[src/rtl/hp2vga_pkg.sv]
`default_nettype none
// ---------------------------------------------------------------------------
// hp2vga_pkg : shared widths, intensity codes and capture FSM states
// Revision   : 1.0
// ---------------------------------------------------------------------------
package hp2vga_pkg;

   localparam int BRAM_AW = 14;
   localparam int PIX_W   = 8;

   localparam logic [PIX_W-1:0] PIX_OFF  = 8'h00;
   localparam logic [PIX_W-1:0] PIX_HALF = 8'h80;
   localparam logic [PIX_W-1:0] PIX_FULL = 8'hFF;

   typedef enum logic [2:0] {
      ST_IDLE  = 3'd0,
      ST_VSKIP = 3'd1,
      ST_HSKIP = 3'd2,
      ST_CAPT  = 3'd3,
      ST_LEND  = 3'd4,
      ST_FDONE = 3'd5
   } cap_state_t;

   function automatic logic [PIX_W-1:0] pix_encode(input logic video, input logic half);
      logic [PIX_W-1:0] pix;
      if (!video) begin
         pix = PIX_OFF;
      end else if (half) begin
         pix = PIX_HALF;
      end else begin
         pix = PIX_FULL;
      end
      return pix;
   endfunction

endpackage
`default_nettype wire

[src/rtl/hp_input_sync.sv]
`default_nettype none
// ---------------------------------------------------------------------------
// hp_input_sync : 2-flop synchronisers, history flop and registered edge
//                 detect for the five raw HP display signals
// Revision      : 1.0
// ---------------------------------------------------------------------------
module hp_input_sync #(
   parameter bit SYNC_POL = 1'b1
)(
   input  logic clk,
   input  logic reset_n,
   input  logic hp_dotclk,
   input  logic hp_hs,
   input  logic hp_vs,
   input  logic hp_video,
   input  logic hp_half,
   output logic dot_rise,
   output logic hs_edge,
   output logic vs_edge,
   output logic video,
   output logic half
);

   // bit order: 0 dotclk, 1 hs, 2 vs, 3 video, 4 half
   logic [4:0] raw;
   logic [4:0] meta;
   logic [4:0] sync;
   logic [2:0] hist;

   logic hs_now;
   logic hs_prev;
   logic vs_now;
   logic vs_prev;

   assign raw     = {hp_half, hp_video, hp_vs, hp_hs, hp_dotclk};
   assign hs_now  = (sync[1] == SYNC_POL);
   assign hs_prev = (hist[1] == SYNC_POL);
   assign vs_now  = (sync[2] == SYNC_POL);
   assign vs_prev = (hist[2] == SYNC_POL);

   // video/half leave on the same edge as dot_rise so they stay aligned with it
   always_ff @(posedge clk or negedge reset_n) begin
      if (!reset_n) begin
         meta     <= '0;
         sync     <= '0;
         hist     <= '0;
         dot_rise <= 1'b0;
         hs_edge  <= 1'b0;
         vs_edge  <= 1'b0;
         video    <= 1'b0;
         half     <= 1'b0;
      end else begin
         meta     <= raw;
         sync     <= meta;
         hist     <= sync[2:0];
         dot_rise <= sync[0] & ~hist[0];
         hs_edge  <= hs_now & ~hs_prev;
         vs_edge  <= vs_now & ~vs_prev;
         video    <= sync[3];
         half     <= sync[4];
      end
   end

endmodule
`default_nettype wire

[src/rtl/hp_capture.sv]
`default_nettype none
// ---------------------------------------------------------------------------
// hp_capture : locates the active window of each HP frame and writes one
//              intensity byte per captured dot into the frame BRAM
// Revision   : 1.0
// ---------------------------------------------------------------------------
module hp_capture
   import hp2vga_pkg::*;
#(
   parameter int H_SKIP   = 16,
   parameter int H_ACTIVE = 128,
   parameter int V_SKIP   = 4,
   parameter int V_ACTIVE = 96,      // H_ACTIVE*V_ACTIVE must fit the 14-bit address space
   parameter bit SYNC_POL = 1'b1
)(
   input  logic               clk,
   input  logic               reset_n,
   input  logic               enable,
   input  logic               hp_dotclk,
   input  logic               hp_hs,
   input  logic               hp_vs,
   input  logic               hp_video,
   input  logic               hp_half,
   output logic [BRAM_AW-1:0] bram_addr,
   output logic [PIX_W-1:0]   bram_din,
   output logic               bram_we,
   output logic               frame_done,
   output logic               locked,
   output logic               short_line
);

   localparam logic [7:0]         HSKIP_LAST = 8'(H_SKIP - 1);
   localparam logic [7:0]         VSKIP_LAST = 8'(V_SKIP - 1);
   localparam logic [7:0]         HACT_LAST  = 8'(H_ACTIVE - 1);
   localparam logic [7:0]         VACT_LAST  = 8'(V_ACTIVE - 1);
   localparam logic [BRAM_AW-1:0] LINE_STEP  = BRAM_AW'(H_ACTIVE);

   logic dot_rise;
   logic hs_edge;
   logic vs_edge;
   logic video;
   logic half;

   hp_input_sync #(
      .SYNC_POL (SYNC_POL)
   ) u_sync (
      .clk       (clk),
      .reset_n   (reset_n),
      .hp_dotclk (hp_dotclk),
      .hp_hs     (hp_hs),
      .hp_vs     (hp_vs),
      .hp_video  (hp_video),
      .hp_half   (hp_half),
      .dot_rise  (dot_rise),
      .hs_edge   (hs_edge),
      .vs_edge   (vs_edge),
      .video     (video),
      .half      (half)
   );

   cap_state_t         state,     state_n;
   logic [7:0]         dot_cnt,   dot_cnt_n;
   logic [7:0]         line_cnt,  line_cnt_n;
   logic [BRAM_AW-1:0] line_base, line_base_n;
   logic [BRAM_AW-1:0] addr_q,    addr_n;
   logic [PIX_W-1:0]   din_q,     din_n;
   logic               we_q,      we_n;
   logic               fd_q,      fd_n;
   logic               locked_q,  locked_n;
   logic               short_q,   short_n;
   logic               adv;

   always_ff @(posedge clk or negedge reset_n) begin
      if (!reset_n) begin
         state     <= ST_IDLE;
         dot_cnt   <= '0;
         line_cnt  <= '0;
         line_base <= '0;
         addr_q    <= '0;
         din_q     <= '0;
         we_q      <= 1'b0;
         fd_q      <= 1'b0;
         locked_q  <= 1'b0;
         short_q   <= 1'b0;
      end else begin
         state     <= state_n;
         dot_cnt   <= dot_cnt_n;
         line_cnt  <= line_cnt_n;
         line_base <= line_base_n;
         addr_q    <= addr_n;
         din_q     <= din_n;
         we_q      <= we_n;
         fd_q      <= fd_n;
         locked_q  <= locked_n;
         short_q   <= short_n;
      end
   end

   always_comb begin
      state_n     = state;
      dot_cnt_n   = dot_cnt;
      line_cnt_n  = line_cnt;
      line_base_n = line_base;
      addr_n      = addr_q;
      din_n       = din_q;
      we_n        = 1'b0;
      fd_n        = 1'b0;
      locked_n    = locked_q;
      short_n     = short_q;
      adv         = 1'b0;

      if (!enable) begin
         state_n = ST_IDLE;
      end else if (vs_edge) begin
         // VS wins over HS and dots in every state; mid-frame it aborts the capture
         state_n     = ST_VSKIP;
         dot_cnt_n   = '0;
         line_cnt_n  = '0;
         line_base_n = '0;
         short_n     = 1'b0;
         if (state inside {ST_VSKIP, ST_HSKIP, ST_CAPT, ST_LEND}) begin
            locked_n = 1'b0;
         end
      end else begin
         case (state)
            ST_IDLE: begin
            end
            ST_VSKIP: begin
               if (hs_edge) begin
                  if (dot_cnt == VSKIP_LAST) begin
                     state_n   = ST_HSKIP;
                     dot_cnt_n = '0;
                  end else begin
                     dot_cnt_n = dot_cnt + 8'd1;
                  end
               end
            end
            ST_HSKIP: begin
               if (hs_edge) begin
                  dot_cnt_n = '0;
               end else if (dot_rise) begin
                  if (dot_cnt == HSKIP_LAST) begin
                     state_n   = ST_CAPT;
                     dot_cnt_n = '0;
                  end else begin
                     dot_cnt_n = dot_cnt + 8'd1;
                  end
               end
            end
            ST_CAPT: begin
               if (hs_edge) begin
                  short_n = 1'b1;
                  adv     = 1'b1;
               end else if (dot_rise) begin
                  we_n      = 1'b1;
                  addr_n    = line_base + {{(BRAM_AW-8){1'b0}}, dot_cnt};
                  din_n     = pix_encode(video, half);
                  dot_cnt_n = dot_cnt + 8'd1;
                  if (dot_cnt == HACT_LAST) begin
                     // the final write of the frame completes it; no trailing HS needed
                     if (line_cnt == VACT_LAST) begin
                        state_n  = ST_FDONE;
                        fd_n     = 1'b1;
                        locked_n = 1'b1;
                     end else begin
                        state_n = ST_LEND;
                     end
                  end
               end
            end
            ST_LEND: begin
               if (hs_edge) begin
                  adv = 1'b1;
               end
            end
            ST_FDONE: begin
            end
            default: begin
               state_n = ST_IDLE;
            end
         endcase

         if (adv) begin
            line_base_n = line_base + LINE_STEP;
            line_cnt_n  = line_cnt + 8'd1;
            dot_cnt_n   = '0;
            if (line_cnt == VACT_LAST) begin
               state_n  = ST_FDONE;
               fd_n     = 1'b1;
               locked_n = 1'b1;
            end else begin
               state_n = ST_HSKIP;
            end
         end
      end
   end

   // dropping enable kills a pending strobe in the same cycle
   assign bram_we    = we_q & enable;
   assign frame_done = fd_q & enable;
   assign bram_addr  = addr_q;
   assign bram_din   = din_q;
   assign locked     = locked_q;
   assign short_line = short_q;

endmodule
`default_nettype wire

[config.mk]
export PLATFORM = asap7
export DESIGN_NAME = hp_capture
export DESIGN_NICKNAME = d
export VERILOG_FILES = /design/src/rtl/hp2vga_pkg.sv /design/src/rtl/hp_input_sync.sv /design/src/rtl/hp_capture.sv
export SDC_FILE = /design/constraint.sdc
export NUM_CORES = 1
export LEC_CHECK = 0
export BUFFER_PORTS_ARGS = -buffer_cell BUFx4_ASAP7_75t_R
export CELL_PAD_IN_SITES_DETAIL_PLACEMENT = 1
export CELL_PAD_IN_SITES_GLOBAL_PLACEMENT = 1
export CORE_AREA = 1 1 13.7 13.9
export CORNER = TC
export CTS_BUF_LIST = BUFx8_ASAP7_75t_R
export DETAILED_ROUTE_END_ITERATION = 16
export DIE_AREA = 0 0 14.7 14.9
export PLACE_DENSITY_LB_ADDON = 0.1
export SLEW_MARGIN = 20
export SYNTH_ARGS = -nofsm -noshare
export SYNTH_HDL_FRONTEND = slang
export SYNTH_SLANG_ARGS = --single-unit
export TNS_END_PERCENT = 10
[constraint.sdc]
# times in ps, capacitances in fF
create_clock -name clk -period 461 [get_ports clk]
set_input_delay 69.15 -clock clk [delete_from_list [all_inputs] [get_ports clk]]
set_output_delay 69.15 -clock clk [all_outputs]
set_load 1 [all_outputs]
=== After elaboration in Yosys (flattened, before gate mapping) ===
Index checks and enable logic that the tools add are counted.

* Bits in registers: 77
* Latch bits: 0
* Memory bits (writable): 0
* ROM bits: 0
* Bits of input ports: 8
* Memories kept: 0

* Add/subtract/negate cells: 4
* $mul: 0
* Div/mod/pow operators: 0
* $lt $le $gt $ge: 0
* Equality and inequality tests: 23
* Shift-type cells: 0
* Muxes and demuxes: 60
* Bitwise logic cells: 10
* Reduce and logical (&&, ||, !) cells: 14

{| class="wikitable"
|+ Operators by type and width
! cell !! number
|-
| 2-to-1 mux 8 bit || 12
|-
| 2-to-1 mux 3 bit || 12
|-
| 2-to-1 mux 1 bit || 31
|-
| != test 5 x 2 -> 1 bit, second input constant || 6
|-
| 2-to-1 mux 14 bit || 2
|-
| case mux 8 bit (3 select lines) || 1
|-
| adder 8 x 1 -> 8 bit, second input constant || 2
|-
| == test 8 x 7 -> 1 bit, second input constant || 2
|-
| adder 14 x 8 -> 14 bit || 1
|-
| adder 14 x 8 -> 14 bit, second input constant || 1
|-
| case mux 3 bit (4 select lines) || 1
|-
| != test 5 bit, second input constant || 2
|-
| AND reduction 9 bit || 1
|-
| == test 8 x 2 -> 1 bit, second input constant || 1
|-
| == test 8 x 4 -> 1 bit, second input constant || 1
|-
| != test 4 x 1 -> 1 bit, second input constant || 2
|-
| 2-to-1 mux 7 bit || 1
|-
| == test 3 x 2 -> 1 bit, second input constant || 2
|-
| == test 3 bit, second input constant || 2
|-
| AND reduction 6 bit || 1
|-
| nonzero test 2 bit || 3
|-
| AND 1 bit || 5
|-
| != test 5 x 1 -> 1 bit, second input constant || 1
|-
| inverter 1 bit || 5
|-
| 12 further kinds || 13
|}

=== Logic depth before layout (Yosys ltp) ===
Gate-level depths: netlist (run 1).

* Depth after elaboration: 10
* Depth in mapped cells: 10
* Gate-level depth less buffers: 7

=== Modules after synthesis ===
A second synthesis (run 1) with hierarchy kept.

* Cell total of the unflattened synthesis: 324
* Area total of the unflattened synthesis: 47.764 um^2

{| class="wikitable"
|+ By module, submodules not included
! module !! times used !! cells an instance !! area each (um^2) !! seq. area each (um^2)
|-
| hp_capture || 1 || 287 || 39.672 || 17.438
|-
| hp_input_sync || 1 || 37 || 8.092 || 6.823
|}

=== Worst setup path after synthesis (run 1) ===
OpenSTA, ideal clock, no wires.

* Path type: register to register
* Start point: reg dot_cnt[0]
* End point: reg state[1]
* Library setup time: 18.8 ps
* Data arrival time: 276.0 ps
* Data required time: 442.2 ps
* Path slack: 166.2 ps
* Stages on the path, launching flop included: 8
* Buffers on the path: 1
* Clock period less this slack: 294.8 ps
* Path through: DFFASRHQNx1 -> BUFx4f -> OR5x1 -> OR4x1 -> INVx1 -> OR4x2 -> AND5x1 -> AO21x2

* Cells in the longest elaborated chain, start to end: 3
* Elaborated cells between the ends (all ways): 7

{| class="wikitable"
|+ Ends and longest elaborated chain
! what !! line !! source
|-
| from (decl) || hp_capture.sv:62 || <nowiki>logic [7:0] dot_cnt, dot_cnt_n;</nowiki>
|-
| from (signal assigned) || hp_capture.sv:87 || <nowiki>dot_cnt <= dot_cnt_n;</nowiki>
|-
| == test 8 x 7 -> 1 bit (tied with other cells) || hp_capture.sv:159 || <nowiki>if (dot_cnt == HACT_LAST) begin</nowiki>
|-
| != test 5 x 2 -> 1 bit (no source line) || -- ||
|-
| AND reduction 9 bit (no source line) * || -- ||
|-
| to (signal assigned) || hp_capture.sv:86 || <nowiki>state <= state_n;</nowiki>
|-
| to (decl) || hp_capture.sv:61 || <nowiki>cap_state_t state, state_n;</nowiki>
|}

Every way passes the cells marked *; elsewhere a longest branch is shown, timed or not.
A chain may end at the register's enable or synchronous reset.

=== Final worst setup path (run 1) ===
* Start point: reg state[2]
* End point: reg addr_q[12] (netlist: bram_addr[12])

* Cells in the longest elaborated chain, start to end: 2

{| class="wikitable"
|+ Ends and longest elaborated chain
! what !! line !! source
|-
| == test 3 x 2 -> 1 bit || hp_capture.sv:125 || <nowiki>case (state)</nowiki>
|-
| AND reduction 5 bit (no source line) || -- ||
|-
| to (signal assigned) || hp_capture.sv:90 || <nowiki>addr_q <= addr_n;</nowiki>
|-
| to (decl) || hp_capture.sv:65 || <nowiki>logic [BRAM_AW-1:0] addr_q, addr_n;</nowiki>
|}

Every way passes these cells.

==> impl_metrics.yaml, run 1 <==
run_status:
  status: "finished, final reports clean"
synthesis:
  yosysSeqAreaShare_pct: 51.22
  synth_warnings: 1
  synth_cells: 319
  synthFlopType: "DFFASRHQNx1"
  avgSynthCellArea_um2: 0.1485
  synthesis.area_um2: 47.37
  ys_async_sr_fraction_pct: 100.0
  netlist_top_cells_count: "64 x DFFASRHQNx1, 47 x INVx1, 26 x OR3x1"
  yosys.area.top_type: "DFFASRHQNx1"
  yosysTopAreaCellShare_pct: 51.22
  ys_top_cells_by_area: "DFFASRHQNx1 51%, OR3x1 4.8%, INVx1 4.3%, OA21x2 3.7%, OAI21x1 3.4%"
  yosysMostFrequentCell: "DFFASRHQNx1"
  synth.distinct_cells: 35
  ys_seq_elements: 64
worst_setup_path:
  max_stage_delay_ps: 97
  r2r_cells: 7
  crit_fanout: 18
  crit_slowest_cell: "DFFASRHQNx1"
  rr_startpoint: "state[2]"
  rrSetupSlack_ps: 114
  worstSetupEndpointType: "flop"
  cp_cell_sequence: "INVx5, OR3x1, OR3x2, OR2x2, INVx8, AND3x1, AO21x2"
  criticalPathCategory: "reg2reg"
  critPathArrivalTime_ps: 382
  crit_required_ps: 496
  cp-start-kind: "flop"
  rr_endpoint: "bram_addr[12]"
power_and_ir_drop:
  finalPower_mw: 0.4115
  p_leak_nw: 41.55
  ir_drop_mv: 1.454
  power_density_nw_per_um2: 7289
detailed_routing:
  post-route-drc-count: 0
  wire_per_inst_um: 1.773
  first_pass_iters: 4
  via_per_inst: 6.181
  antenna_left: 0
  dr_total_vias: 3109
  drt_iter0_drc: 55
  wl_um: 892
clocking:
  htreeDepth: 3
  root_buffer: "BUFx8"
  postCtsSetupRepairBufs: 0
  path_clk_slew_ps: 14
  cts_resized: 0
  ctsHoldBuffers: 0
  cts_buffers: 9
  cts.sinks: 64
  clk_latency_ps: 53
  clockBufferDepth: 2
  cts_tree: "done"
layout:
  fin_nets: 413
  syn2layout_area_growth_pct: 19.18
  diodes: 0
  fin_area_um2: 56.45
  stdcell_count: 503
  fillCellCount: 920
  layout-drive-gt1-share_pct: 27.14
die:
  fp.dieH_um: 14.90
  core_area_um2: 160.4
  core.rowCount: 47
  initial_core_util_pct: 29.54
  ios: 34
  floorplan.die_area_um2: 219.0
  dieWidth_um: 14.70
worst_hold_path:
  whs_endpoint: "u_sync.meta[2]"
  worstHoldStart: "hp_vs"
  min_path_cells: 1
  min_path_type: "in2reg"
global_route:
  grt_util_all_layers_pct: 5.261
  grt_overflow: 0
  grt_pass1_wl_mm: 1.462
  grt_start_max_net_pins: 65
  first_global_vias: 2929
timing:
  setup-violations-final: 0
  worstMarginPinSlew_ps: 158.4
  slew_viol_final: 0
  max_freq_ghz: 2.880
  fin_crit_ps: 347.3
  clock_skew_ps: 2.727
  maxSlewHeadroom_pct: 50.51
  fin_tns_setup_ps: 0
  finalCritPeriodShare_pct: 75.33
  rsz0062_at_grt: "no"
  finalHoldViolCount: 0
place:
  globalplace.congestion: 0.5107
  port_buffers: 33
  post-place-cells: 488
  dpl.hpwl_um: 625.9
  placed_cell_area_um2: 54.16
run:
  maxCapViolations: 0
## metal layers
layer  track usage (%)  vias to the layer above  wire length [um]  share of wire (%)
M1                   -                     1175                 -                  -
M2               11.86                     1788               380                 43
M3               10.06                      111               433                 49
M4               1.691                       35                49                5.5
M5               2.232                        0                29                3.3
M6                   0                        0                 0                  0
M7                   0                        -                 0                  0
## stage by stage
step           util (%)  hold WS, ps  setup WS, ps
6_report          35.21        24.70         113.7
5_1_grt           35.21        20.56         102.2
4_1_cts           35.21        22.00         113.7
3_5_place_dp      33.78        47.09         117.0
3_3_place_gp      33.78        46.79         121.1
2_1_floorplan         -        46.63         166.2
## critical path, delay by kind of cell (launching register included)
kind	cells	cell delay, ps
DFF	1	97
and+or+nand+nor	4	171
buffers and inverters	2	41
AOI/OAI and AO/OA	1	17
## placed cells by master, fill, tap and decap left out, types with 3 or more instances in the layout
| cell type | netlist | layout |
|---|---|---|
| AND2x2 | 17 | 17 |
| AND3x1 | 15 | 15 |
| AND4x1 | 3 | 3 |
| AND5x1 | 4 | 4 |
| AO21x1 | 18 | 18 |
| AO21x2 | 9 | 9 |
| AO32x1 | 8 | 8 |
| AOI21x1 | 6 | 6 |
| BUFx4 | 0 | 33 |
| BUFx8 | 0 | 12 |
| DFFASRHQNx1 | 64 | 64 |
| INVx1 | 47 | 47 |
| NAND2x1 | 12 | 12 |
| NOR2x1 | 7 | 7 |
| OA21x2 | 17 | 17 |
| OAI21x1 | 14 | 14 |
| OR2x2 | 6 | 6 |
| OR3x1 | 26 | 26 |
| OR5x1 | 3 | 3 |
| TIEHIx1 | 1 | 64 |
| XOR2x2 | 6 | 6 |
## kinds of logic (layout without fill, tap and decap cells)
| kind of cell | count (synthesis) | count (layout) | synth area share [%] |
|---|---|---|---|
| xor gates and xnor gates | 6 | 6 | 2.031 |
| AOI/OAI and AO/OA | 79 | 79 | 18.16 |
| other | 1 | 64 | 0.09234 |
| and+or+nand+nor | 99 | 99 | 19.27 |
| DFF | 64 | 64 | 51.22 |
| buffers and inverters | 70 | 97 | 9.234 |
## worst max-delay path by stage
stage / startpoint / endpoint / slack [ps] / cells past startpoint
global placement: state[2] / bram_addr[12] / 121 / 7
global route: state[2] / bram_addr[10] / 102 / 7
floorplan: dot_cnt[0] / state[1] / 166 / 7
finish: state[2] / bram_addr[12] / 114 / 7
detailed placement: state[2] / bram_addr[12] / 117 / 7
CTS: state[2] / bram_addr[12] / 114 / 7
## flip-flops by register name, indices dropped and copies added, names as in the netlist
signal,flops
short_line,1
u_sync.vs_edge,1
state,3
line_base,7
bram_addr,14
u_sync.hist,3
bram_din,2
line_cnt,8
u_sync.dot_rise,1
fd_q,1
we_q,1
locked,1
u_sync.half,1
u_sync.video,1
u_sync.hs_edge,1
dot_cnt,8
u_sync.sync,5
u_sync.meta,5
## layout make-up
cell class	instances	area [um2]	area share, %
Sequential cell	64	24.26	42.98
Multi-Input combinational cell	184	18.69	33.11
Timing Repair Buffer	33	3.368	5.966
Tie cell	64	2.799	4.959
Tap cell	94	2.741	4.855
Inverter	49	2.304	4.081
Clock buffer	12	2.100	3.719
Clock inverter	3	0.1895	0.3357
## power breakdown
group / internal (mW) / switching (mW)
clock: 0.0895 / 0.0603
sequential: 0.141 / 0.0245
combinational: 0.0506 / 0.0453
total: 0.281 / 0.130
(Power assumes the default switching activity.)
==> run 2, diff against run 1 <==
==> constraint.sdc (replaced) <==
# times in ps, capacitances in fF
create_clock -name clk -period 357 [get_ports clk]
set_input_delay 53.55 -clock clk [delete_from_list [all_inputs] [get_ports clk]]
set_output_delay 53.55 -clock clk [all_outputs]
set_load 1 [all_outputs]
==> run 2 against run 1 <==
  * Utilization is 0.38 points higher
  * Cell count grew 1.4%
  * Sequential share of layout area down 0.46 points
  * Sequential cell count stayed put
  * Clock skew is 0.13 ps lower
  * Largest cell class unchanged
  * Largest power group unchanged
==> impl_metrics.yaml, run 2 (same netlist as run 1, synthesis figures left out) <==
worst_setup_path:
  cp_cell_sequence: "INVx5, OR3x1, OR3x2, OR2x2, INVx8, AND3x1, AO21x2"
  critPathTopFamily: "simple AND/OR/NAND/NOR gates"
  crit_slowest_cell: "DFFASRHQNx1"
  worstSetupEndpointType: "flop"
  crit_fanout: 18
  crit_required_ps: 392
  critPathArrivalTime_ps: 371
  criticalPathCategory: "reg2reg"
  max_stage_delay_ps: 88
  path_buf_inv: 2
  cp-start-kind: "flop"
timing:
  max_freq_ghz: 2.973
  finalWorstSetupSlack_ps: 20.64
  maxSlewHeadroom_pct: 50.02
  finalHoldViolCount: 0
  hold_slack_ps: 9.147
  rsz0062_at_grt: "no"
  fin_crit_ps: 336.4
  worstMarginPinSlew_ps: 159.9
  setup-violations-final: 0
  slew_viol_final: 0
  fin_tns_setup_ps: 0
  finalCritPeriodShare_pct: 94.22
  clock_skew_ps: 2.600
layout:
  multiInputGateArea_um2: 18.69
  stdcell_count: 510
  fin_nets: 420
  fillCellCount: 954
  seqCellArea_um2: 24.26
  syn2layout_area_growth_pct: 20.47
  layout_common_cells: "64 x DFFASRHQNx1, 64 x TIEHIx1, 47 x INVx1"
  fin_area_um2: 57.07
  layout-drive-gt1-share_pct: 28.37
  largest_register_ffs: 14
  diodes: 0
die:
  core.rowCount: 47
  dieWidth_um: 14.70
  floorplan.die_area_um2: 219.0
  initial_core_util_pct: 29.54
  fp.dieH_um: 14.90
  core_area_um2: 160.4
  ios: 34
place:
  preCtsSetupSlack_ps: 24.50
  port_buffers: 33
  placed_cell_area_um2: 54.78
  globalplace.congestion: 0.5253
  post-place-cells: 495
  dpl.hpwl_um: 650
global_route:
  grt_overflow: 0
  grt_start_max_net_pins: 65
  first_global_vias: 3011
  grt_pass1_wl_mm: 1.508
  grt_util_all_layers_pct: 5.460
power_and_ir_drop:
  p_seq_share_pct: 38.5
  pwr-share-clk_pct: 36.0
  switching_share_pct: 31.50
  p_sw_mw: 0.1692
  p_int_mw: 0.3680
  p_leak_nw: 42.55
  ir_drop_mv: 2.527
  power_density_nw_per_um2: 9415
  combPwrFrac_pct: 25.4
run_status:
  status: "finished, final reports clean"
detailed_routing:
  first_pass_iters: 2
  wl_um: 909
  wire_per_inst_um: 1.782
  post-route-drc-count: 0
  via_per_inst: 6.035
  antenna_left: 0
  drt_iter0_drc: 44
  dr_total_vias: 3078
clocking:
  clockBufferDepth: 2
  postCtsSetupRepairBufs: 0
  cts_resized: 0
  ctsHoldBuffers: 0
  htreeDepth: 3
  root_buffer: "BUFx8"
  cts.sinks: 64
  cts_tree: "done"
  cts_buffers: 9
  path_clk_slew_ps: 14
  clk_latency_ps: 52
worst_hold_path:
  min_path_type: "in2reg"
run:
  maxCapViolations: 0
==> run 2: routing by layer <==
metal	routed length [um]	vias up	global-route usage (%)
M1	-	1189	-
M2	382	1761	12.22
M3	458	93	10.80
M4	40	35	1.580
M5	28	0	2.121
M6	0	0	0
M7	0	-	0
==> run 2: layout make-up <==
type	count	share of cell area [%]
clock inverters	3	0.3321
clock buffers	12	3.679
multi-input cells	184	32.75
repair buffers	40	6.975
tie cells	64	4.905
well taps	94	4.803
inverters	49	4.037
flip-flops and latches	64	42.51
==> run 2: per-stage QoR <==
step | power [mW] | util (%)
after detailed placement | 0.3485 | 34.16
after CTS | 0.5451 | 35.59
after global routing | 0.5610 | 35.59
final | 0.5373 | 35.59
after floorplan | 0.3141 | -
after global placement | 0.3486 | 34.16
==> run 2: power by group through the flow <==
stage	Sequential, mW	Combinational [mW]	Clock, mW
2_1_floorplan	0.202	0.112	0
3_3_place_gp	0.211	0.138	0
3_5_place_dp	0.211	0.138	0
4_1_cts	0.208	0.138	0.199
5_1_grt	0.209	0.146	0.206
6_report	0.207	0.137	0.193
==> run 2: worst paths after layout <==
kind	startpoint	slack [ps]	endpoint	depth (start not counted)
worst max-delay path	state[2]	21	bram_addr[8]	7
worst min-delay path	hp_vs	9	u_sync.meta[2]	1
worst max register to register	state[2]	21	bram_addr[8]	7
worst min register to register	u_sync.sync[4]	45	u_sync.half	1
max in group asynchronous	reset_n	288	bram_addr[2]	1
min in group asynchronous	reset_n	30	line_cnt[2]	1
==> run 3, diff against run 2 <==
--- a/config.mk
+++ b/config.mk
@@ -14,6 +14,7 @@
 export DETAILED_ROUTE_END_ITERATION = 16
 export DIE_AREA = 0 0 14.7 14.9
 export PLACE_DENSITY_LB_ADDON = 0.1
+export RECOVER_POWER = 25
 export SLEW_MARGIN = 20
 export SYNTH_ARGS = -nofsm -noshare
 export SYNTH_HDL_FRONTEND = slang
==> run 3 against run 2 <==
  * Sequential cell count unchanged
  * Die area unchanged
  * Clock power about the same
  * Maximum frequency unchanged
  * Setup slack unchanged
  * Sequential share of layout area about the same
  * Critical path depth unchanged
  * First-iteration DRC count unchanged
  * Clock-buffer cell count unchanged
  * Via count unchanged
  * Combinational power about the same
  * Worst hold slack unchanged
  * Largest cell class unchanged
  * Largest power group unchanged
==> impl_metrics.yaml, run 3 (same netlist as run 1, synthesis figures left out) <==
layout:
  diodes: 0
  syn2layout_area_growth_pct: 20.41
  largest_register_ffs: 14
  layout-drive-gt1-share_pct: 28.37
  fillCellCount: 954
  fin_nets: 420
  layout_common_cells: "64 x DFFASRHQNx1, 64 x TIEHIx1, 47 x INVx1"
clocking:
  path_clk_slew_ps: 14
  htreeDepth: 3
  clockBufferDepth: 2
  ctsHoldBuffers: 0
  clk_latency_ps: 52
  root_buffer: "BUFx8"
  cts_tree: "done"
  cts_resized: 0
  cts_buffers: 9
  cts.sinks: 64
  postCtsSetupRepairBufs: 0
detailed_routing:
  wire_per_inst_um: 1.782
  post-route-drc-count: 0
  m3_length_um: 458
  wl_um: 909
  drt_iter0_drc: 44
  dr_total_vias: 3078
  first_pass_iters: 2
  wl_m2_um: 382
  m4_length_um: 40
  antenna_left: 0
  via_per_inst: 6.035
timing:
  setup-violations-final: 0
  max_freq_ghz: 2.973
  clock_skew_ps: 2.600
  fin_crit_ps: 336.4
  maxSlewHeadroom_pct: 10.79
  finalCritPeriodShare_pct: 94.22
  fin_tns_setup_ps: 0
  slew_viol_final: 0
  rsz0062_at_grt: "no"
  finalWorstSetupSlack_ps: 20.64
  finalHoldViolCount: 0
  worstMarginPinSlew_ps: 285.5
power_and_ir_drop:
  ir_drop_mv: 2.528
  pwr-share-clk_pct: 36.0
  p_int_mw: 0.3680
  finalPower_mw: 0.5373
  combPwrFrac_pct: 25.4
  p_sw_mw: 0.1692
  p_seq_share_pct: 38.6
  p_leak_nw: 42.50
  switching_share_pct: 31.50
  power_density_nw_per_um2: 9419
worst_setup_path:
  rrSetupSlack_ps: 21
  rr_endpoint: "bram_addr[8]"
  criticalPathCategory: "reg2reg"
  crit_required_ps: 392
  r2r_cells: 7
  crit_end: "bram_addr[8]"
  cp-start-kind: "flop"
  rr_startpoint: "state[2]"
  crit_start: "state[2]"
  critPathArrivalTime_ps: 371
  crit_fanout: 18
  worstSetupEndpointType: "flop"
die:
  initial_core_util_pct: 29.54
  core_area_um2: 160.4
  floorplan.die_area_um2: 219.0
  core.rowCount: 47
  ios: 34
  fp.dieH_um: 14.90
  dieWidth_um: 14.70
place:
  port_buffers: 33
  dpl.hpwl_um: 650
  globalplace.congestion: 0.5253
  preCtsSetupSlack_ps: 24.50
global_route:
  grt_start_max_net_pins: 65
  grt_overflow: 0
  grtUsagem2_pct: 12.22
  grt_pass1_wl_mm: 1.508
  grt_util_all_layers_pct: 5.460
  gr-usage-m3_pct: 10.80
  grt_util_m4_pct: 1.580
  first_global_vias: 3011
  top_usage_layer: "M2"
run_status:
  status: "finished, final reports clean"
run:
  maxCapViolations: 0
worst_hold_path:
  min_path_type: "in2reg"
==> run 3: changes by cell type in the layout (fill, tap and decap cells not counted) <==
cell and change:
BUFx4 -1, BUFx2 +1
==> run 3: area by class of cell <==
type | instances | area, um2 | share of cell area (%)
Sequential cell | 64 | 24.26 | 42.54
Multi-Input combinational cell | 184 | 18.69 | 32.77
Timing Repair Buffer | 40 | 3.951 | 6.927
Clock buffer | 12 | 2.100 | 3.681
Inverter | 49 | 2.304 | 4.039
Tap cell | 94 | 2.741 | 4.806
Tie cell | 64 | 2.799 | 4.908
Clock inverter | 3 | 0.1895 | 0.3323
==> run 3: worst min-delay path by stage <==
stage	cells past startpoint	slack, ps	endpoint	from
floorplan	0	32	bram_addr[0]	reset_n
global placement	1	47	u_sync.sync[4]	u_sync.meta[4]
detailed placement	1	47	u_sync.video	u_sync.sync[3]
CTS	1	6	u_sync.meta[2]	hp_vs
global route	1	5	u_sync.meta[1]	hp_hs
finish	1	9	u_sync.meta[2]	hp_vs
==> run 3: critical path, cell delays in order, from the launching register on <==
cell         delay, ps
DFFASRHQNx1         88
INVx5               18
OR3x1               41
OR3x2               52
OR2x2               48
INVx8               22
AND3x1              28
AO21x2              16
==> run 3: metrics by stage <==
| stage | util [%] | hold WS [ps] | cells | area [um2] |
|---|---|---|---|---|
| 2_1_floorplan | - | 32.39 | 382 | 50.13 |
| 3_3_place_gp | 34.16 | 46.79 | 495 | 54.78 |
| 3_5_place_dp | 34.16 | 47.23 | 495 | 54.78 |
| 4_1_cts | 35.59 | 6.401 | 510 | 57.07 |
| 5_1_grt | 35.57 | 5.037 | 510 | 57.04 |
| 6_report | 35.57 | 9.147 | 510 | 57.04 |
==> run 3: layer usage <==
layer,share of wire [%],vias up
M5,3.1,0
M1,-,1189
M6,0,0
M7,0,-
M4,4.4,35
M2,42,1761
M3,50,93
==> run 3: power groups by stage <==
stage	clock, mW	sequential [mW]	combinational, mW
5_1_grt	0.206	0.210	0.146
3_5_place_dp	0	0.211	0.138
6_report	0.193	0.207	0.137
3_3_place_gp	0	0.211	0.138
4_1_cts	0.199	0.208	0.138
2_1_floorplan	0	0.202	0.112
